The PDK used here is IHP SG13G2 with a modified .lib file: the timing, capacitance and power values were changed, while the .lef, .gds and wire RC files are unchanged. All results below are for the modified .lib, and differ from what the original PDK gives.

## src/rtl/register_store_unit.sv

```systemverilog
// Store/push unit: snapshots one register and writes it out as 1 or 2 big-endian
// bytes on a valid/ready memory write port, optionally pre-decrementing SP.
package register_types;
  typedef logic [15:0] addr_t;
  typedef enum logic [3:0] {
    NAME_NONE = 4'd0,
    NAME_M    = 4'd1,
    NAME_V    = 4'd2,
    NAME_OP0H = 4'd3,
    NAME_OP0L = 4'd4,
    NAME_OP1H = 4'd5,
    NAME_OP1L = 4'd6,
    NAME_OP0  = 4'd7,
    NAME_OP1  = 4'd8,
    NAME_X    = 4'd9,
    NAME_SP   = 4'd10,
    NAME_FP   = 4'd11,
    NAME_GP   = 4'd12,
    NAME_IP   = 4'd13,
    NAME_AP   = 4'd14
  } name_t;
endpackage

module register_store_unit #(
  parameter int ADDR_W = 16
) (
  input  logic                  clk,
  input  logic                  rst_n,
  input  logic                  req_valid,
  output logic                  req_ready,
  input  register_types::name_t req_src,
  input  logic                  req_push,
  input  logic [ADDR_W-1:0]     req_addr,
  input  logic [7:0]            M,
  input  logic [7:0]            V,
  input  logic [15:0]           OP0,
  input  logic [15:0]           OP1,
  input  logic [ADDR_W-1:0]     X,
  input  logic [ADDR_W-1:0]     SP,
  input  logic [ADDR_W-1:0]     FP,
  input  logic [ADDR_W-1:0]     GP,
  input  logic [ADDR_W-1:0]     IP,
  input  logic [ADDR_W-1:0]     AP,
  output logic                  mem_wr_valid,
  input  logic                  mem_wr_ready,
  output logic [ADDR_W-1:0]     mem_wr_addr,
  output logic [7:0]            mem_wr_data,
  output logic                  sp_wr_en,
  output logic [ADDR_W-1:0]     sp_wr_data,
  output logic                  done,
  output logic                  err
);
  import register_types::*;

  // Handshakes: a transfer happens on a rising edge where valid && ready are both
  // high; valid-side holds its payload stable until that edge.
  localparam logic [1:0] IDLE    = 2'd0;
  localparam logic [1:0] BYTE_HI = 2'd1;
  localparam logic [1:0] BYTE_LO = 2'd2;

  logic [1:0]        state;
  logic [7:0]        lo_q;
  logic [ADDR_W-1:0] base_q;
  logic              push_q;

  logic              src_ok;
  logic              src_two;
  logic [15:0]       src_val;
  logic [ADDR_W-1:0] base;
  logic              accept;

  always_comb begin
    src_ok  = 1'b1;
    src_two = 1'b0;
    src_val = 16'h0000;
    case (req_src)
      NAME_M:    src_val = {8'h00, M};
      NAME_V:    src_val = {8'h00, V};
      NAME_OP0H: src_val = {8'h00, OP0[15:8]};
      NAME_OP0L: src_val = {8'h00, OP0[7:0]};
      NAME_OP1H: src_val = {8'h00, OP1[15:8]};
      NAME_OP1L: src_val = {8'h00, OP1[7:0]};
      NAME_OP0:  begin src_two = 1'b1; src_val = OP0;       end
      NAME_OP1:  begin src_two = 1'b1; src_val = OP1;       end
      NAME_X:    begin src_two = 1'b1; src_val = X[15:0];   end
      NAME_SP:   begin src_two = 1'b1; src_val = SP[15:0];  end
      NAME_FP:   begin src_two = 1'b1; src_val = FP[15:0];  end
      NAME_GP:   begin src_two = 1'b1; src_val = GP[15:0];  end
      NAME_IP:   begin src_two = 1'b1; src_val = IP[15:0];  end
      NAME_AP:   begin src_two = 1'b1; src_val = AP[15:0];  end
      default:   src_ok = 1'b0;
    endcase
  end

  // Push addresses use the SP value present at acceptance, wrapping modulo 2^ADDR_W.
  always_comb begin
    base = req_addr;
    if (req_push) base = SP - (src_two ? ADDR_W'(2) : ADDR_W'(1));
  end

  assign accept = req_valid && req_ready;

  always_ff @(posedge clk or negedge rst_n) begin
    if (!rst_n) begin
      state        <= IDLE;
      req_ready    <= 1'b1;
      mem_wr_valid <= 1'b0;
      mem_wr_addr  <= '0;
      mem_wr_data  <= 8'h00;
      sp_wr_en     <= 1'b0;
      sp_wr_data   <= '0;
      done         <= 1'b0;
      err          <= 1'b0;
      lo_q         <= 8'h00;
      base_q       <= '0;
      push_q       <= 1'b0;
    end else begin
      done     <= 1'b0;
      err      <= 1'b0;
      sp_wr_en <= 1'b0;
      case (state)
        IDLE: begin
          if (accept) begin
            if (!src_ok) begin
              err <= 1'b1;
            end else begin
              lo_q         <= src_val[7:0];
              base_q       <= base;
              push_q       <= req_push;
              mem_wr_valid <= 1'b1;
              mem_wr_addr  <= base;
              mem_wr_data  <= src_two ? src_val[15:8] : src_val[7:0];
              req_ready    <= 1'b0;
              state        <= src_two ? BYTE_HI : BYTE_LO;
            end
          end
        end
        BYTE_HI: begin
          if (mem_wr_ready) begin
            mem_wr_addr <= mem_wr_addr + ADDR_W'(1);
            mem_wr_data <= lo_q;
            state       <= BYTE_LO;
          end
        end
        BYTE_LO: begin
          if (mem_wr_ready) begin
            mem_wr_valid <= 1'b0;
            req_ready    <= 1'b1;
            done         <= 1'b1;
            state        <= IDLE;
            if (push_q) begin
              sp_wr_en   <= 1'b1;
              sp_wr_data <= base_q;
            end
          end
        end
        default: begin
          mem_wr_valid <= 1'b0;
          req_ready    <= 1'b1;
          state        <= IDLE;
        end
      endcase
    end
  end
endmodule

```

## config.mk

```make
export PLATFORM = ihp-sg13g2
export DESIGN_NAME = register_store_unit
export DESIGN_NICKNAME = d
export VERILOG_FILES = /design/src/rtl/register_store_unit.sv
export SDC_FILE = /design/constraint.sdc
export NUM_CORES = 1
export LEC_CHECK = 0
export BUFFER_PORTS_ARGS = -buffer_cell sg13g2_buf_4
export CORE_UTILIZATION = 35
export CTS_CLUSTER_SIZE = 4
export DETAILED_ROUTE_END_ITERATION = 16
export LIB_FILES = /design/modified/sg13g2_stdcell_typ_1p20V_25C.lib
export SETUP_SLACK_MARGIN = 0.1
export SLEW_MARGIN = 5
export SYNTH_ARGS = -nofsm -noshare
export SYNTH_HDL_FRONTEND = slang
export SYNTH_SLANG_ARGS = --single-unit
```

## constraint.sdc

```tcl
create_clock -name clk -period 1.32 [get_ports clk]
set_clock_uncertainty 0.2 [all_clocks]
set_input_delay 0.066 -clock clk [delete_from_list [all_inputs] [get_ports clk]]
set_output_delay 0.066 -clock clk [all_outputs]
set_load 0.05 [all_outputs]
```

## ihp-sg13g2_excerpts/config.mk

```make
# Some lines of ihp-sg13g2/config.mk
# A value set with ?= is a default, which the design's own settings replace.
export DONT_USE_CELLS += \
sg13g2_lgcp_1 \
sg13g2_sighold \
sg13g2_slgcp_1 \
sg13g2_dfrbp_2
export MIN_ROUTING_LAYER    ?= Metal2
export MAX_ROUTING_LAYER    ?= Metal5
```

## ihp-sg13g2_excerpts/tech.lef

```lef
# Some lines of ihp-sg13g2/lef/sg13g2_tech.lef
LAYER Metal2
  TYPE ROUTING ;
  DIRECTION VERTICAL ;
  PITCH 0.48 ;
  WIDTH 0.20 ;
END Metal2
LAYER Metal3
  TYPE ROUTING ;
  DIRECTION HORIZONTAL ;
  PITCH 0.42 ;
  WIDTH 0.20 ;
END Metal3
LAYER Metal4
  TYPE ROUTING ;
  DIRECTION VERTICAL ;
  PITCH 0.48 ;
  WIDTH 0.20 ;
END Metal4
LAYER Metal5
  TYPE ROUTING ;
  DIRECTION HORIZONTAL ;
  PITCH 0.42 ;
  WIDTH 0.20 ;
END Metal5
# Some lines of ihp-sg13g2/lef/sg13g2_stdcell.lef
SITE CoreSite
  CLASS CORE ;
  SIZE 0.48 BY 3.78 ;
END CoreSite
```

## ihp-sg13g2_excerpts/setRC.tcl

```tcl
# Some lines of ihp-sg13g2/setRC.tcl
# kohm/um and pF/um, for estimates until the routed wires are extracted.
set_layer_rc -layer Metal2 -resistance 2.53519E-03 -capacitance 1.69121E-04
set_layer_rc -layer Metal3 -resistance 1.54329E-03 -capacitance 1.82832E-04
set_layer_rc -layer Metal4 -resistance 6.31424E-04 -capacitance 1.66454E-04
set_layer_rc -layer Metal5 -resistance 6.84051E-04 -capacitance 8.57431E-05
set_wire_rc -signal -resistance 2.07259E-03 -capacitance 1.73072E-04
set_wire_rc -clock -resistance 2.48603E-03 -capacitance 1.44812E-04
```

## ihp-sg13g2_excerpts/modified/cells.lib

```liberty
/* modified .lib: these are not the original PDK's values */
/* An excerpt, not the whole library; the values are the modified ones that the flow read. Cells:
   for some kinds of gate, the type with the most instances after synthesis (run 1). Some cells of
   the worst setup path after synthesis (run 1) are included. Delay tables are given for some arcs
   of that path, cut to the rows and columns near its slews and loads. Where several tables fit an
   arc's edges, the slowest sets its delay; tables that set no delay on this path are left out. The
   other tables are samples, cut to their first index points. Other cells, attributes and tables are
   omitted. */
/* /design/modified/sg13g2_stdcell_typ_1p20V_25C.lib (modified) */
library (sg13g2_stdcell_typ_1p20V_25C) {
  delay_model : table_lookup;
  capacitive_load_unit (1,pf);
  leakage_power_unit : "1pW";
  time_unit : "1ns";
  voltage_unit : "1V";
  nom_voltage : 1.2;
  power_lut_template (POWER_7x7ds1) {
    variable_1 : input_transition_time;
    variable_2 : total_output_net_capacitance;
  }
  lu_table_template (TIMING_DELAY_7x7ds1) {
    variable_1 : input_net_transition;
    variable_2 : total_output_net_capacitance;
  }
  power_lut_template (passive_POWER_7x1ds1) {
    variable_1 : input_transition_time;
  }
  cell (sg13g2_a221oi_1) {
    area : 14.5152;
    pin (Y) {
      direction : "output";
      function : "!((A1*A2)+(B1*B2)+C1)";
      timing () {
        related_pin : "B1";
        timing_sense : negative_unate;
        timing_type : combinational;
        when : "(A1 * !A2 * B2 * !C1)";
        cell_rise (TIMING_DELAY_7x7ds1) {
          index_1 ("0.0186, 0.0966");
          index_2 ("0.001, 0.0234");
          values ( \
            "0.0543983, 0.168852", \
            "0.0695998, 0.185791" \
          );
        }
      }
    }
    pin (A1) {
      direction : "input";
      capacitance : 0.00376752;
    }
    pin (A2) {
      direction : "input";
      capacitance : 0.00381314;
    }
    pin (B1) {
      direction : "input";
      capacitance : 0.00371415;
    }
    pin (B2) {
      direction : "input";
      capacitance : 0.00383615;
    }
    pin (C1) {
      direction : "input";
      capacitance : 0.00362699;
    }
  }
  cell (sg13g2_a22oi_1) {
    area : 10.8486;
    cell_leakage_power : 211.075;
    pin (Y) {
      direction : "output";
      function : "!((A1*A2)+(B1*B2))";
      internal_power () {
        related_pin : "B2";
        rise_power (POWER_7x7ds1) {
          index_1 ("0.0186, 0.0966, 0.174");
          index_2 ("0.001, 0.0234");
          values ( \
            "0.00163384, 0.00178812", \
            "0.00146665, 0.00164536", \
            "0.00149973, 0.0016331" \
          );
        }
      }
    }
    pin (A1) {
      direction : "input";
      capacitance : 0.00394158;
    }
    pin (A2) {
      direction : "input";
      capacitance : 0.00393153;
    }
    pin (B1) {
      direction : "input";
      capacitance : 0.00385809;
    }
    pin (B2) {
      direction : "input";
      capacitance : 0.00382955;
    }
  }
  cell (sg13g2_and2_1) {
    area : 9.072;
    cell_leakage_power : 392.189;
    pin (X) {
      direction : "output";
      function : "(A*B)";
    }
    pin (A) {
      direction : "input";
      capacitance : 0.00368671;
    }
    pin (B) {
      direction : "input";
      capacitance : 0.00367737;
    }
  }
  cell (sg13g2_and4_1) {
    area : 14.5152;
    pin (X) {
      direction : "output";
      function : "(A*B*C*D)";
      timing () {
        related_pin : "C";
        timing_sense : positive_unate;
        timing_type : combinational;
        cell_rise (TIMING_DELAY_7x7ds1) {
          index_1 ("0.0966, 0.174");
          index_2 ("0.001, 0.0234");
          values ( \
            "0.141027, 0.212841", \
            "0.159582, 0.232383" \
          );
        }
      }
    }
    pin (A) {
      direction : "input";
      capacitance : 0.00343617;
    }
    pin (B) {
      direction : "input";
      capacitance : 0.0036189;
    }
    pin (C) {
      direction : "input";
      capacitance : 0.00361223;
    }
    pin (D) {
      direction : "input";
      capacitance : 0.00362377;
    }
  }
  cell (sg13g2_buf_2) {
    area : 9.072;
    cell_leakage_power : 272.317;
    pin (X) {
      direction : "output";
      function : "A";
    }
    pin (A) {
      direction : "input";
      capacitance : 0.00332646;
    }
  }
  cell (sg13g2_buf_8) {
    area : 23.5872;
    pin (X) {
      direction : "output";
      function : "A";
      timing () {
        related_pin : "A";
        timing_sense : positive_unate;
        timing_type : combinational;
        cell_rise (TIMING_DELAY_7x7ds1) {
          index_1 ("0.174, 0.3294");
          index_2 ("0.001, 0.1872, 0.312");
          values ( \
            "0.0922553, 0.15152, 0.185546", \
            "0.119998, 0.182744, 0.216495" \
          );
        }
      }
    }
    pin (A) {
      direction : "input";
      capacitance : 0.0108785;
    }
  }
  cell (sg13g2_dfrbpq_1) {
    area : 48.9888;
    cell_leakage_power : 929.139;
    pin (Q) {
      direction : "output";
      function : "IQ";
      timing () {
        related_pin : "CLK";
        timing_sense : non_unate;
        timing_type : rising_edge;
        cell_rise (TIMING_DELAY_7x7ds1) {
          index_1 ("0.0186, 0.0966");
          index_2 ("0.0234, 0.039, 0.0648");
          values ( \
            "0.214909, 0.256926, 0.32664", \
            "0.251911, 0.29404, 0.363407" \
          );
        }
      }
    }
    pin (CLK) {
      direction : "input";
      capacitance : 0.00326822;
      internal_power () {
        rise_power (passive_POWER_7x1ds1) {
          index_1 ("0.0186, 0.0966, 0.174");
          values ( \
            "0.00684902, 0.00660951, 0.00662588" \
          );
        }
      }
    }
    pin (D) {
      direction : "input";
      capacitance : 0.00167515;
    }
    pin (RESET_B) {
      direction : "input";
      capacitance : 0.00600226;
    }
    ff (IQ,IQN) {
      clear : "RESET_B'";
      clocked_on : "CLK";
      next_state : "D";
    }
  }
  cell (sg13g2_inv_1) {
    area : 5.4432;
    cell_leakage_power : 180.819;
    pin (Y) {
      direction : "output";
      function : "!(A)";
      timing () {
        related_pin : "A";
        timing_sense : negative_unate;
        timing_type : combinational;
        cell_rise (TIMING_DELAY_7x7ds1) {
          index_1 ("0.0186, 0.0966");
          index_2 ("0.001, 0.0234, 0.039");
          values ( \
            "0.0106936, 0.0441464, 0.0666312", \
            "0.0207134, 0.0662371, 0.0896178" \
          );
        }
      }
    }
    pin (A) {
      direction : "input";
      capacitance : 0.00335492;
    }
  }
  cell (sg13g2_mux2_1) {
    area : 18.144;
    cell_leakage_power : 416.313;
    pin (X) {
      direction : "output";
      function : "(!S*A0)+(S*A1)";
      timing () {
        related_pin : "A0";
        timing_sense : positive_unate;
        timing_type : combinational;
        cell_rise (TIMING_DELAY_7x7ds1) {
          index_1 ("0.0186, 0.0966, 0.174");
          index_2 ("0.001, 0.0234");
          values ( \
            "0.0505456, 0.0957274", \
            "0.0732667, 0.118661", \
            "0.0887282, 0.134694" \
          );
        }
      }
      internal_power () {
        related_pin : "S";
        rise_power (POWER_7x7ds1) {
          index_1 ("0.0186, 0.0966");
          index_2 ("0.001, 0.0234, 0.039");
          values ( \
            "0.00535529, 0.00557985, 0.00559607", \
            "0.0053014, 0.00551457, 0.00554903" \
          );
        }
      }
    }
    pin (A0) {
      direction : "input";
      capacitance : 0.00344788;
    }
    pin (A1) {
      direction : "input";
      capacitance : 0.00357692;
    }
    pin (S) {
      direction : "input";
      capacitance : 0.00626238;
    }
  }
  cell (sg13g2_nand2_1) {
    area : 7.2576;
    cell_leakage_power : 145.43;
    pin (Y) {
      direction : "output";
      function : "!(A*B)";
    }
    pin (A) {
      direction : "input";
      capacitance : 0.00409802;
    }
    pin (B) {
      direction : "input";
      capacitance : 0.00422893;
    }
  }
  cell (sg13g2_nand3_1) {
    area : 9.072;
    pin (Y) {
      direction : "output";
      function : "!(A*B*C)";
      timing () {
        related_pin : "A";
        timing_sense : negative_unate;
        timing_type : combinational;
        cell_fall (TIMING_DELAY_7x7ds1) {
          index_1 ("0.0186, 0.0966");
          index_2 ("0.001, 0.0234");
          values ( \
            "0.0303114, 0.124368", \
            "0.0479002, 0.149786" \
          );
        }
      }
    }
    pin (A) {
      direction : "input";
      capacitance : 0.00408927;
    }
    pin (B) {
      direction : "input";
      capacitance : 0.00427348;
    }
    pin (C) {
      direction : "input";
      capacitance : 0.00423042;
    }
  }
  cell (sg13g2_nor2_1) {
    area : 7.2576;
    cell_leakage_power : 170.822;
    pin (Y) {
      direction : "output";
      function : "!(A+B)";
    }
    pin (A) {
      direction : "input";
      capacitance : 0.00437858;
    }
    pin (B) {
      direction : "input";
      capacitance : 0.00420345;
    }
  }
  cell (sg13g2_nor3_2) {
    area : 16.3296;
    pin (Y) {
      direction : "output";
      function : "!(A+B+C)";
      timing () {
        related_pin : "A";
        timing_sense : negative_unate;
        timing_type : combinational;
        cell_rise (TIMING_DELAY_7x7ds1) {
          index_1 ("0.0186, 0.0966, 0.174");
          index_2 ("0.001, 0.0468");
          values ( \
            "0.041194, 0.161963", \
            "0.0559853, 0.178104", \
            "0.0647672, 0.190929" \
          );
        }
      }
    }
    pin (A) {
      direction : "input";
      capacitance : 0.00829395;
    }
    pin (B) {
      direction : "input";
      capacitance : 0.00828259;
    }
    pin (C) {
      direction : "input";
      capacitance : 0.00802346;
    }
  }
  cell (sg13g2_o21ai_1) {
    area : 9.072;
    cell_leakage_power : 164.632;
    pin (Y) {
      direction : "output";
      function : "!((A1+A2)*B1)";
      timing () {
        related_pin : "A2";
        timing_sense : negative_unate;
        timing_type : combinational;
        cell_fall (TIMING_DELAY_7x7ds1) {
          index_1 ("0.0186, 0.0966");
          index_2 ("0.001, 0.0234, 0.039");
          values ( \
            "0.0310647, 0.105602, 0.156309", \
            "0.0494268, 0.133305, 0.184668" \
          );
        }
      }
    }
    pin (A1) {
      direction : "input";
      capacitance : 0.00320297;
    }
    pin (A2) {
      direction : "input";
      capacitance : 0.00317357;
    }
    pin (B1) {
      direction : "input";
      capacitance : 0.00304915;
    }
  }
  cell (sg13g2_or2_1) {
    area : 9.072;
    cell_leakage_power : 318.259;
    pin (X) {
      direction : "output";
      function : "(A+B)";
      timing () {
        related_pin : "A";
        timing_sense : positive_unate;
        timing_type : combinational;
        cell_rise (TIMING_DELAY_7x7ds1) {
          index_1 ("0.0186, 0.0966");
          index_2 ("0.001, 0.0234");
          values ( \
            "0.0428387, 0.0929792", \
            "0.0710831, 0.121621" \
          );
        }
      }
    }
    pin (A) {
      direction : "input";
      capacitance : 0.00288844;
    }
    pin (B) {
      direction : "input";
      capacitance : 0.00268763;
    }
  }
  cell (sg13g2_xor2_1) {
    area : 14.5152;
    cell_leakage_power : 428.775;
    pin (X) {
      direction : "output";
      function : "(A^B)";
      timing () {
        related_pin : "A";
        timing_sense : non_unate;
        timing_type : combinational;
        cell_rise (TIMING_DELAY_7x7ds1) {
          index_1 ("0.0186, 0.0966, 0.174");
          index_2 ("0.001, 0.0234, 0.039");
          values ( \
            "0.0369975, 0.12012, 0.177051", \
            "0.0550239, 0.140973, 0.198089", \
            "0.0660555, 0.158527, 0.216121" \
          );
        }
      }
    }
    pin (A) {
      direction : "input";
      capacitance : 0.00672197;
    }
    pin (B) {
      direction : "input";
      capacitance : 0.00600866;
    }
  }
}
```

The following results are with the modified .lib, not the original.
Use of the excerpt's cells after synthesis (run 1)
{ "synth_cell_usage": {"columns": ["cell", "n", "area_um2"], "rows": [
  ["dfrbpq_1", 72, 3527.2],
  ["a22oi_1", 67, 726.9],
  ["o21ai_1", 62, 562.5],
  ["mux2_1", 36, 653.2],
  ["nor2_1", 35, 254.0],
  ["nand2_1", 34, 246.8],
  ["inv_1", 24, 130.6],
  ["nand3_1", 14, 127.0],
  ["and2_1", 13, 117.9],
  ["buf_2", 13, 117.9],
  ["buf_8", 12, 283.0],
  ["or2_1", 8, 72.6],
  ["a221oi_1", 7, 101.6],
  ["xor2_1", 7, 101.6],
  ["and4_1", 4, 58.1],
  ["nor3_2", 3, 49.0],
  ["other types (21)", 178, 1888.8],
  ["total", 589, 9018.7]
]} }

Cell delays on the worst setup path before layout (run 1)
OpenSTA, ideal clock, no wires.
{ "synth_path_start": {"path_type": "flip-flop to flip-flop", "launch_clk_at_ns": 0.0000} }
{ "synth_path_arcs": {"columns": ["cell", "pins", "edges", "in_slew_ns", "output_load_pF", "arc_delay_ns"], "rows": [
  ["dfrbpq_1", "CLK->Q", "rise->rise", 0.0000, 0.0611, 0.3078],
  ["buf_8", "A->X", "rise->rise", 0.2464, 0.0304, 0.1148],
  ["nand3_1", "A->Y", "rise->fall", 0.0303, 0.0166, 0.0994],
  ["nor3_2", "A->Y", "fall->rise", 0.1302, 0.0266, 0.1290],
  ["and4_1", "C->X", "rise->rise", 0.1217, 0.0074, 0.1675],
  ["o21ai_1", "A2->Y", "rise->fall", 0.0526, 0.0037, 0.0486],
  ["a221oi_1", "B1->Y", "fall->rise", 0.0338, 0.0017, 0.0608]
]} }
{ "synth_path_end": {"arrival_ns": 0.9278, "required_time_ns": 0.9977, "slack_ns": 0.0699} }

The following results are with the modified .lib, not the original.
==> results.py, run 1 <==
metrics = {
    "worst_setup_path": {
        "cpPeakStageDelay_ns": 0.32,
        "critPathSlowestCell": "dlygate4sd3_1",
        "arrival_ns": 1.20,
        "cp_cell_sequence": "buf_4 -> buf_2 -> nand2b_2 -> nor2_2 -> buf_4 -> a22oi_1 -> dlygate4sd3_1 -> nand4_1 -> o21ai_1 -> o21ai_1",
        "crit_fanout": 8,
        "cp-start-kind": "primary input",
        "worstSetupPathType": "in2reg",
        "r2r_start": "state[0]$_DFFE_PN0P_",
        "reg2reg_slack_ns": 0.14,
        "end_kind": "register",
        "worst-r2r-cell-count": 7,
        "timing.rr.end": "mem_wr_data[4]$_DFFE_PN0P_",
        "worstPathRequired_ns": 1.26,
    },
    "hold_path": {
        "min_from": "SP[11]",
        "whs_endpoint": "mem_wr_addr[13]$_DFFE_PN0P_",
        "holdPathStages": 7,
        "hp-class": "in2reg",
    },
    "status": {
        "outcome": "finished, violations left",
        "violations": "negative hold slack, max-fanout violations",
    },
    "detailed_routing": {
        "vias": 6800,
        "antenna_left": 0,
        "firstDrtPassIters": 4,
        "drtIter0Drc": 604,
        "route.metal3.wl_mm": 16.03,
        "routed.top_layer": "Metal5",
        "drt_wl_total_mm": 37.16,
        "vias_per_cell": 6.367,
        "metal4WireLength_mm": 4.261,
        "routedWlPerCell_um": 34.79,
        "wl_metal2_mm": 16.84,
        "drc": 0,
    },
    "layout": {
        "fillers": 1164,
        "regArea_mm2": 0.003533,
        "final_nets": 1231,
        "fin_area_mm2": 0.01622,
        "fin_util": 0.6390,
        "final_cells": 1068,
        "drive_gt1_frac": 0.2697,
        "multi_input_area_mm2": 0.004850,
        "area_growth_pct": 79.75,
        "n_antenna_cell": 0,
    },
    "timing": {
        "fin_setup_tns_ns": 0,
        "hold_ws_ns": -0.02680,
        "drv_fanout": 1,
        "slew_headroom": 0.9136,
        "timing.final.max_slew_violations": 0,
        "tightestPinTransition_ns": 0.2166,
        "fin_crit_sh": 0.9554,
        "hold_viol": 2,
        "setup_viol": 0,
        "finalCriticalPeriod_ns": 1.261,
        "rsz0062_at_grt": "yes",
        "max_freq_mhz": 793.0,
    },
    "power_and_ir_drop": {
        "power_leakage_nw": 1306,
        "pwr-share-comb": 0.415,
        "p_int_mw": 5.118,
        "netSwitchingFraction": 0.4341,
        "worst_ir_drop_vdd_uv": 9216,
        "power.switching_mw": 3.927,
        "power_frac_clock": 0.228,
        "pwr-share-seq": 0.356,
        "power.density_mw_per_mm2": 557.9,
    },
    "synth": {
        "yosysSeqAreaShare": 0.3911,
        "postSynthCellCount": 589,
        "synth_most_common_cell": "dfrbpq_1",
        "netlist_area_mm2": 0.009021,
        "ys_warn_count": 1,
        "synth_area_per_cell_um2": 15.32,
        "synth_cell_types": 37,
        "yosysTopAreaCell": "dfrbpq_1",
        "synthTopCellsByCount": "72 x dfrbpq_1, 67 x a22oi_1, 62 x o21ai_1",
        "synth_area_leaders": "dfrbpq_1 39%, a22oi_1 8.1%, mux2_1 7.2%",
        "ys.flop_type": "dfrbpq_1",
        "synth_top_area_share": 0.3911,
        "ys_seq_elements": 72,
        "syn_nets": 758,
    },
    "clocking": {
        "htreeDepth": 4,
        "insertion_delay_ns": 0.25,
        "cts_buffers": 17,
        "cts.sink_count": 72,
        "path_clk_slew_ns": 0.02,
        "clockBufferDepth": 2,
        "tritoncts": "done",
        "cts_root_buf": "buf_8",
    },
    "grt": {
        "grt-ovfl-total": 0,
        "grt_max_degree": 17,
        "grt_pass1_vias": 6797,
        "grt_usage": 0.1240,
        "antenna_found_initial": 0,
        "grt_pass1_wl_mm": 52.91,
    },
    "die": {
        "io-pin-count": 214,
        "num_tap_cells": 0,
        "initial_utilization": 0.3555,
        "core_mm2": 0.02538,
        "rows": 42,
        "die-area_mm2": 0.03824,
        "die_x_um": 195.5,
        "die_h_um": 195.5,
    },
    "placed_design": {
        "postPlaceCellArea_mm2": 0.01218,
        "routabilityCongestion": 0.6818,
        "io_buffer_count": 213,
        "place_inst": 842,
        "hpwl_mm": 26.11,
    },
    "flow_run": {
        "maxCapViolCount": 0,
    },
}
==> worst max-delay path: cells and delay by family <==
| kind | cells | cell delay (ns) |
|---|---|---|
| compound gates | 3 | 0.21 |
| buf+inv | 4 | 0.58 |
| simple gates | 3 | 0.33 |
==> worst max-delay path by stage <==
stage | start | cells past startpoint | slack [ns] | end
5_1_grt | req_src[0] | 10 | 0.05 | lo_q[3]$_DFFE_PN0P_
2_1_floorplan | mem_wr_addr[3]$_DFFE_PN0P_ | 5 | 0.10 | mem_wr_addr[14]$_DFFE_PN0P_
6_report | req_src[0] | 10 | 0.06 | lo_q[3]$_DFFE_PN0P_
3_5_place_dp | state[1]$_DFFE_PN0P_ | 5 | 0.07 | base_q[13]$_DFFE_PN0P_
4_1_cts | mem_wr_addr[3]$_DFFE_PN0P_ | 5 | 0.11 | mem_wr_addr[14]$_DFFE_PN0P_
3_3_place_gp | state[1]$_DFFE_PN0P_ | 5 | 0.07 | base_q[13]$_DFFE_PN0P_
==> routing by layer <==
layer,global-route usage,vias up
Metal1,-,3177
Metal2,0.3034,3104
Metal3,0.1912,507
Metal5,0,-
Metal4,0.01537,12
==> power groups by stage <==
stage | sequential [mW] | clock [mW] | combinational, mW
final | 3.22 | 2.06 | 3.76
after global routing | 3.32 | 2.19 | 4.04
after CTS | 3.22 | 2.09 | 3.68
after detailed placement | 3.22 | 0 | 3.44
after global placement | 3.20 | 0 | 3.39
after floorplan | 4.00 | 0 | 1.33
==> layout make-up <==
class	count	share of cell area
clock buffers	17	0.04621
clock inverters	8	0.002685
inverters	24	0.008056
multi-input cells	454	0.2991
flip-flops and latches	72	0.2179
repair buffers	493	0.4261
==> flip-flops by register name, summed over array words and instances, names as in the netlist <==
| name | cells |
|---|---|
| err | 1 |
| base_q | 16 |
| mem_wr_valid | 1 |
| sp_wr_en | 1 |
| state | 2 |
| mem_wr_data | 8 |
| done | 1 |
| sp_wr_data | 16 |
| req_ready | 1 |
| push_q | 1 |
| lo_q | 8 |
| mem_wr_addr | 16 |
==> cell families after synthesis <==
group | Yosys count | synth area share
compound gates | 195 | 0.2180
xor+xnor | 13 | 0.02092
buf+inv | 63 | 0.07826
flops | 72 | 0.3911
mux | 37 | 0.07464
simple gates | 209 | 0.2171
==> stage by stage <==
stage | setup slack [ns] | power (mW)
3_3_place_gp | 0.07049 | 6.593
2_1_floorplan | 0.1032 | 5.338
5_1_grt | 0.05248 | 9.552
4_1_cts | 0.1110 | 8.984
6_report | 0.05889 | 9.046
3_5_place_dp | 0.07072 | 6.656
==> placed cells by master (no fill, tap or decap), types with 2 or more instances in the layout <==
master	Yosys	routed
nand2_1	34	34
o21ai_1	62	62
a21o_1	11	11
dfrbpq_1	72	69
inv_1	24	32
nor2b_1	22	22
a221oi_1	7	7
and2_1	13	11
buf_4	10	220
nor3_2	3	4
xor2_1	7	7
nand3_1	14	14
nor2_2	5	7
buf_2	13	21
buf_1	4	65
and2_2	0	2
a22oi_1	67	67
or2_1	8	8
dlygate4sd3_1	0	187
or3_1	2	2
nor3_1	12	11
and4_1	4	4
nor4_2	1	3
nor2_1	35	33
mux2_1	36	36
a21oi_1	48	48
dfrbpq_2	0	3
buf_16	0	16
and3_1	3	2
nor4_1	7	5
nor2b_2	2	2
nand3b_1	7	7
xnor2_1	6	6
nand2b_1	12	8
nand2b_2	1	5
nand4_1	21	21
==> what timing repair did <==
action / in CTS / in global routing
setup endpoints to repair: 11 / 51
pin swaps: 1 / 7
gates resized for setup: 0 / 20
hold endpoints to repair: 62 / 11
gates cloned: 0 / 0
hold buffers: 176 / 13
setup buffers: 2 / 12
Note: power is estimated with default switching activity, not from simulation.
==> run 2: changes to the inputs <==
Clock period 1.32 ns to 1.1 ns, I/O delays scaled along.
The following results are with the modified .lib, not the original.
==> results.py, run 2 (same netlist as run 1, synthesis figures left out) <==
metrics = {
    "status": {
        "outcome": "finished, violations left",
        "violations": "negative hold slack, max-fanout violations",
    },
    "detailed_routing": {
        "vias": 6743,
        "vias_per_cell": 6.203,
        "wl_metal2_mm": 17.54,
        "route.metal3.wl_mm": 16.23,
        "drt_wl_total_mm": 36.54,
        "drc": 0,
        "firstDrtPassIters": 4,
        "metal4WireLength_mm": 2.760,
        "antenna_left": 0,
        "routedWlPerCell_um": 33.62,
        "drtIter0Drc": 524,
    },
    "die": {
        "num_tap_cells": 0,
        "rows": 42,
        "io-pin-count": 214,
        "die_h_um": 195.5,
        "initial_utilization": 0.3555,
        "die_x_um": 195.5,
        "die-area_mm2": 0.03824,
        "core_mm2": 0.02538,
    },
    "timing": {
        "fin_setup_tns_ns": 0,
        "tightestPinTransition_ns": 0.2056,
        "hold_ws_ns": -0.1766,
        "setup_viol": 0,
        "hold_viol": 43,
        "timing.final.max_slew_violations": 0,
        "setup_ws_ns": 0.01815,
        "fin_crit_sh": 0.9835,
        "finalCriticalPeriod_ns": 1.082,
        "slew_headroom": 0.9180,
        "rsz0062_at_grt": "yes",
        "max_freq_mhz": 924.3,
        "drv_fanout": 1,
    },
    "worst_setup_path": {
        "worstSetupPathType": "reg2reg",
        "worst-r2r-cell-count": 8,
        "crit_family": "simple AND/OR/NAND/NOR gates",
        "arrival_ns": 1.03,
        "cpPeakStageDelay_ns": 0.20,
        "reg2reg_slack_ns": 0.02,
        "end_kind": "register",
        "cp.buffers_inverters": 3,
        "worstPathRequired_ns": 1.04,
        "cp-start-kind": "register",
        "path_common_cell": "nor2_2",
        "critPathSlowestCell": "dfrbpq_2",
        "crit_fanout": 8,
        "timing.rr.end": "mem_wr_data[6]$_DFFE_PN0P_",
        "cp_cell_sequence": "buf_1 -> nand2b_1 -> nor2_2 -> nor2_2 -> buf_2 -> buf_8 -> nor4_2 -> nor3_2",
        "r2r_start": "state[0]$_DFFE_PN0P_",
    },
    "clocking": {
        "insertion_delay_ns": 0.25,
        "clockBufferDepth": 2,
        "cts_buffers": 17,
        "cts_root_buf": "buf_8",
        "tritoncts": "done",
        "cts.sink_count": 72,
        "path_clk_slew_ns": 0.02,
        "htreeDepth": 4,
    },
    "hold_path": {
        "hp-class": "in2reg",
        "min_from": "SP[7]",
        "holdPathStages": 3,
        "whs_endpoint": "mem_wr_addr[7]$_DFFE_PN0P_",
    },
    "grt": {
        "antenna_found_initial": 0,
        "grt_usage": 0.1246,
        "grt_pass1_wl_mm": 52.91,
        "grt_pass1_vias": 6809,
        "grt-ovfl-total": 0,
        "grt_max_degree": 17,
    },
    "placed_design": {
        "hpwl_mm": 26.66,
        "dp_slack_ns": -0.1044,
        "routabilityCongestion": 0.6499,
        "io_buffer_count": 213,
        "postPlaceCellArea_mm2": 0.01295,
    },
    "layout": {
        "drive_gt1_frac": 0.3404,
        "area_growth_pct": 84.03,
        "final_cell_mix": "222 x buf_4, 125 x dlygate4sd3_1, 93 x buf_1",
        "fin_area_mm2": 0.01660,
        "final_nets": 1244,
        "final_common_cell": "buf_4",
        "top_regs": "base_q: 16 flops, mem_wr_addr: 16 flops, sp_wr_data: 16 flops",
        "n_antenna_cell": 0,
    },
    "flow_run": {
        "maxCapViolCount": 0,
    },
    "power_and_ir_drop": {
        "finalPower_mw": 11.65,
        "power_leakage_nw": 1259,
        "worst_ir_drop_vdd_uv": 25930,
        "power.density_mw_per_mm2": 701.9,
    },
}
==> run 2: changes by cell type in the layout (fill, tap and decap cells not counted), moves of 12 or more <==
cell,change
buf_8,+34
dlygate4sd3_1,-62
dfrbpq_1,-12
buf_1,+28
dfrbpq_2,+12
a21oi_1,-13
a21oi_2,+13
buf_2,+14
==> run 2: power breakdown <==
group / switching (mW) / total [mW] / internal [mW]
logic: 3.39 / 5.29 / 1.90
registers: 0.573 / 3.81 / 3.24
clock network: 1.08 / 2.55 / 1.46
total: 5.05 / 11.7 / 6.61
==> run 2: area by class of cell <==
type,instances,area [um2]
Clock inverter,8,43.55
Fill cell,1195,8774
Sequential cell,72,3554
Timing Repair Buffer,506,7151
Clock buffer,23,792.9
Multi-Input combinational cell,454,4930
Inverter,24,130.6
==> run 2: per-layer routing <==
metal | share of wire | vias to the layer above | global-route usage
Metal1 | - | 3209 | -
Metal2 | 0.48 | 3125 | 0.3053
Metal3 | 0.44 | 401 | 0.1945
Metal4 | 0.076 | 8 | 0.01236
Metal5 | 0.00052 | - | 0
==> run 2: timing repair <==
action,4_1_cts,5_1_grt
resized for setup,27,49
setup endpoints to repair,64,68
hold endpoints to repair,73,45
hold buffers,119,6
setup buffers,21,17
pin swaps,22,22
==> run 2: how the worst max path moves through the flow <==
stage / from / to / slack [ns] / cells after the start
global placement: req_src[1] / mem_wr_data[0]$_DFFE_PN0P_ / -0.09 / 10
floorplan: mem_wr_addr[0]$_DFFE_PN0P_ / mem_wr_addr[14]$_DFFE_PN0P_ / -0.04 / 6
detailed placement: req_src[1] / mem_wr_data[0]$_DFFE_PN0P_ / -0.10 / 10
global route: state[0]$_DFFE_PN0P_ / mem_wr_addr[5]$_DFFE_PN0P_ / -0.02 / 8
finish: state[0]$_DFFE_PN0P_ / mem_wr_data[6]$_DFFE_PN0P_ / 0.02 / 8
CTS: state[1]$_DFFE_PN0P_ / mem_wr_addr[12]$_DFFE_PN0P_ / 0.04 / 7
==> run 2: stage by stage <==
stage | util | std cells
CTS | 0.6340 | 1064
detailed placement | 0.5102 | 893
global route | 0.6542 | 1087
floorplan | - | 589
finish | 0.6542 | 1087
global placement | 0.5102 | 893
==> run 2: worst min-delay path, cell delays in order <==
cell and delay [ns]:
buf_4 0.06, xnor2_1 0.08, a221oi_1 0.04
==> run 3: changes to the inputs <==
Settings changed: CORE_MARGIN set to 20, CORE_UTILIZATION 35 to 47, PLACE_DENSITY set to 0.79.
The following results are with the modified .lib, not the original.
==> results.py, run 3 (same netlist as run 1, synthesis figures left out) <==
metrics = {
    "detailed_routing": {
        "metal4WireLength_mm": 9.952,
        "routedWlPerCell_um": 43.78,
        "vias": 8578,
        "antenna_left": 0,
        "route.metal3.wl_mm": 20.10,
        "wl_metal2_mm": 18.21,
        "firstDrtPassIters": 5,
        "drt_wl_total_mm": 49.25,
        "drtIter0Drc": 1283,
        "vias_per_cell": 7.625,
        "routed.top_layer": "Metal5",
        "drc": 0,
    },
    "clocking": {
        "path_clk_slew_ns": 0.03,
        "cts_root_buf": "buf_4",
        "tritoncts": "done",
        "cts.sink_count": 72,
        "cts_buffers": 17,
        "insertion_delay_ns": 0.29,
        "htreeDepth": 4,
        "clockBufferDepth": 2,
    },
    "worst_setup_path": {
        "timing.rr.end": "mem_wr_data[3]$_DFFE_PN0P_",
        "cp.buffers_inverters": 2,
        "worst-r2r-cell-count": 8,
        "reg2reg_slack_ns": -0.08,
        "cp_cell_sequence": "buf_4 -> dlygate4sd3_1 -> nor4_1 -> nand4_1 -> o21ai_1 -> nand3b_1 -> a21oi_2 -> a21oi_1",
        "critPathSlowestCell": "dlygate4sd3_1",
        "worstSetupPathType": "in2reg",
        "cp-start-kind": "primary input",
        "worstPathRequired_ns": 1.07,
        "crit_family": "simple AND/OR/NAND/NOR gates",
        "arrival_ns": 1.22,
        "r2r_start": "state[0]$_DFFE_PN0P_",
        "end_kind": "register",
        "crit_fanout": 5,
        "cpPeakStageDelay_ns": 0.38,
    },
    "power_and_ir_drop": {
        "power.switching_mw": 5.570,
        "netSwitchingFraction": 0.4792,
        "power_leakage_nw": 556.5,
        "worst_ir_drop_vdd_uv": 24570,
        "pwr-share-seq": 0.337,
        "power_frac_clock": 0.150,
        "pwr-share-comb": 0.513,
        "p_int_mw": 6.054,
        "power.density_mw_per_mm2": 684.6,
    },
    "hold_path": {
        "holdPathStages": 4,
        "min_from": "req_push",
        "hp-class": "in2reg",
        "whs_endpoint": "base_q[11]$_DFFE_PN0P_",
    },
    "die": {
        "num_tap_cells": 0,
        "die-area_mm2": 0.03188,
        "die_h_um": 178.5,
        "core_mm2": 0.01829,
        "die_x_um": 178.5,
        "initial_utilization": 0.4933,
        "rows": 35,
        "io-pin-count": 214,
    },
    "grt": {
        "grt_pass1_vias": 7410,
        "antenna_found_initial": 0,
        "grt_pass1_wl_mm": 58.31,
        "grt_usage": 0.1687,
        "grt-ovfl-total": 0,
        "grt_max_degree": 17,
    },
    "layout": {
        "final_cell_mix": "218 x buf_4, 171 x dlygate4sd3_1, 86 x buf_1",
        "final_common_cell": "buf_4",
        "drive_gt1_frac": 0.3307,
        "regArea_mm2": 0.003553,
        "fillers": 315,
        "multi_input_area_mm2": 0.004962,
        "area_growth_pct": 88.21,
        "fin_util": 0.9284,
        "fin_area_mm2": 0.01698,
        "top_regs": "base_q: 16 flops, mem_wr_addr: 16 flops, sp_wr_data: 16 flops",
        "final_nets": 1281,
        "n_antenna_cell": 0,
    },
    "status": {
        "violations": "negative hold slack, max-fanout violations, negative setup slack",
        "outcome": "finished, violations left",
    },
    "placed_design": {
        "routabilityCongestion": 0.6777,
        "io_buffer_count": 213,
        "postPlaceCellArea_mm2": 0.01268,
        "hpwl_mm": 25.98,
        "dp_slack_ns": -0.03040,
    },
    "timing": {
        "drv_fanout": 1,
        "tightestPinTransition_ns": 0.2588,
        "slew_headroom": 0.8968,
        "hold_viol": 14,
        "hold_ws_ns": -0.1665,
        "setup_viol": 36,
        "rsz0062_at_grt": "yes",
        "max_freq_mhz": 800.4,
        "timing.final.max_slew_violations": 0,
        "setup_ws_ns": -0.1493,
        "finalCriticalPeriod_ns": 1.249,
        "fin_crit_sh": 1.136,
    },
    "flow_run": {
        "maxCapViolCount": 0,
    },
}
## run 3: cell count changes in the layout (fill, tap and decap cells not counted), moves of 6 or more
cell and delta:
buf_2 +6, buf_1 -7, dlygate4sd3_1 +46, buf_8 +7, buf_16 -12
## run 3: worst max-delay path by stage
stage	startpoint	endpoint	slack [ns]	cells after the start
2_1_floorplan	mem_wr_addr[0]$_DFFE_PN0P_	mem_wr_addr[14]$_DFFE_PN0P_	-0.04	6
3_3_place_gp	req_src[1]	mem_wr_data[2]$_DFFE_PN0P_	-0.008	9
3_5_place_dp	req_src[1]	mem_wr_data[4]$_DFFE_PN0P_	-0.03	9
4_1_cts	state[1]$_DFFE_PN0P_	mem_wr_addr[3]$_DFFE_PN0P_	0.04	7
5_1_grt	SP[6]	mem_wr_addr[15]$_DFFE_PN0P_	-0.16	10
6_report	SP[2]	base_q[11]$_DFFE_PN0P_	-0.15	8
## run 3: area by class of cell
| class | instances | area share |
|---|---|---|
| multi-input cells | 454 | 0.2923 |
| flip-flops and latches | 72 | 0.2092 |
| clock buffers | 24 | 0.02607 |
| inverters | 24 | 0.007694 |
| repair buffers | 543 | 0.4622 |
| clock inverters | 8 | 0.002565 |
## run 3: per-stage QoR
stage                     total power [mW]  cells  TNS (ns)
after floorplan                      6.454    589  -0.06023
after global placement               8.008    885  -0.01644
after CTS                            10.34   1088         0
after detailed placement             8.117    885   -0.2685
after global routing                 12.00   1125    -2.766
final                                11.62   1125    -1.454
## run 3: worst min-delay path, stage by stage
cell      delay (ns)
buf_4           0.07
nand3b_1        0.06
a21oi_2         0.04
a21oi_1         0.03
## run 3: power by group through the flow
stage	Sequential (mW)	Clock, mW	Combinational, mW
floorplan	4.83	0	1.62
global placement	3.77	0	4.24
detailed placement	3.80	0	4.32
CTS	3.79	1.65	4.90
global route	3.98	1.83	6.20
finish	3.92	1.74	5.96
## run 3: timing repair
action | 4_1_cts | 5_1_grt
endpoints found under the hold margin | 107 | 39
pin swaps | 16 | 25
gates resized for setup | 40 | 59
hold buffers | 153 | 22
setup buffers | 18 | 17
endpoints found under the setup margin | 66 | 70
## run 3: layer usage
metal,up-vias,track usage
Metal5,-,0.005156
Metal1,3279,-
Metal3,1239,0.2567
Metal4,152,0.04438
Metal2,3908,0.3878
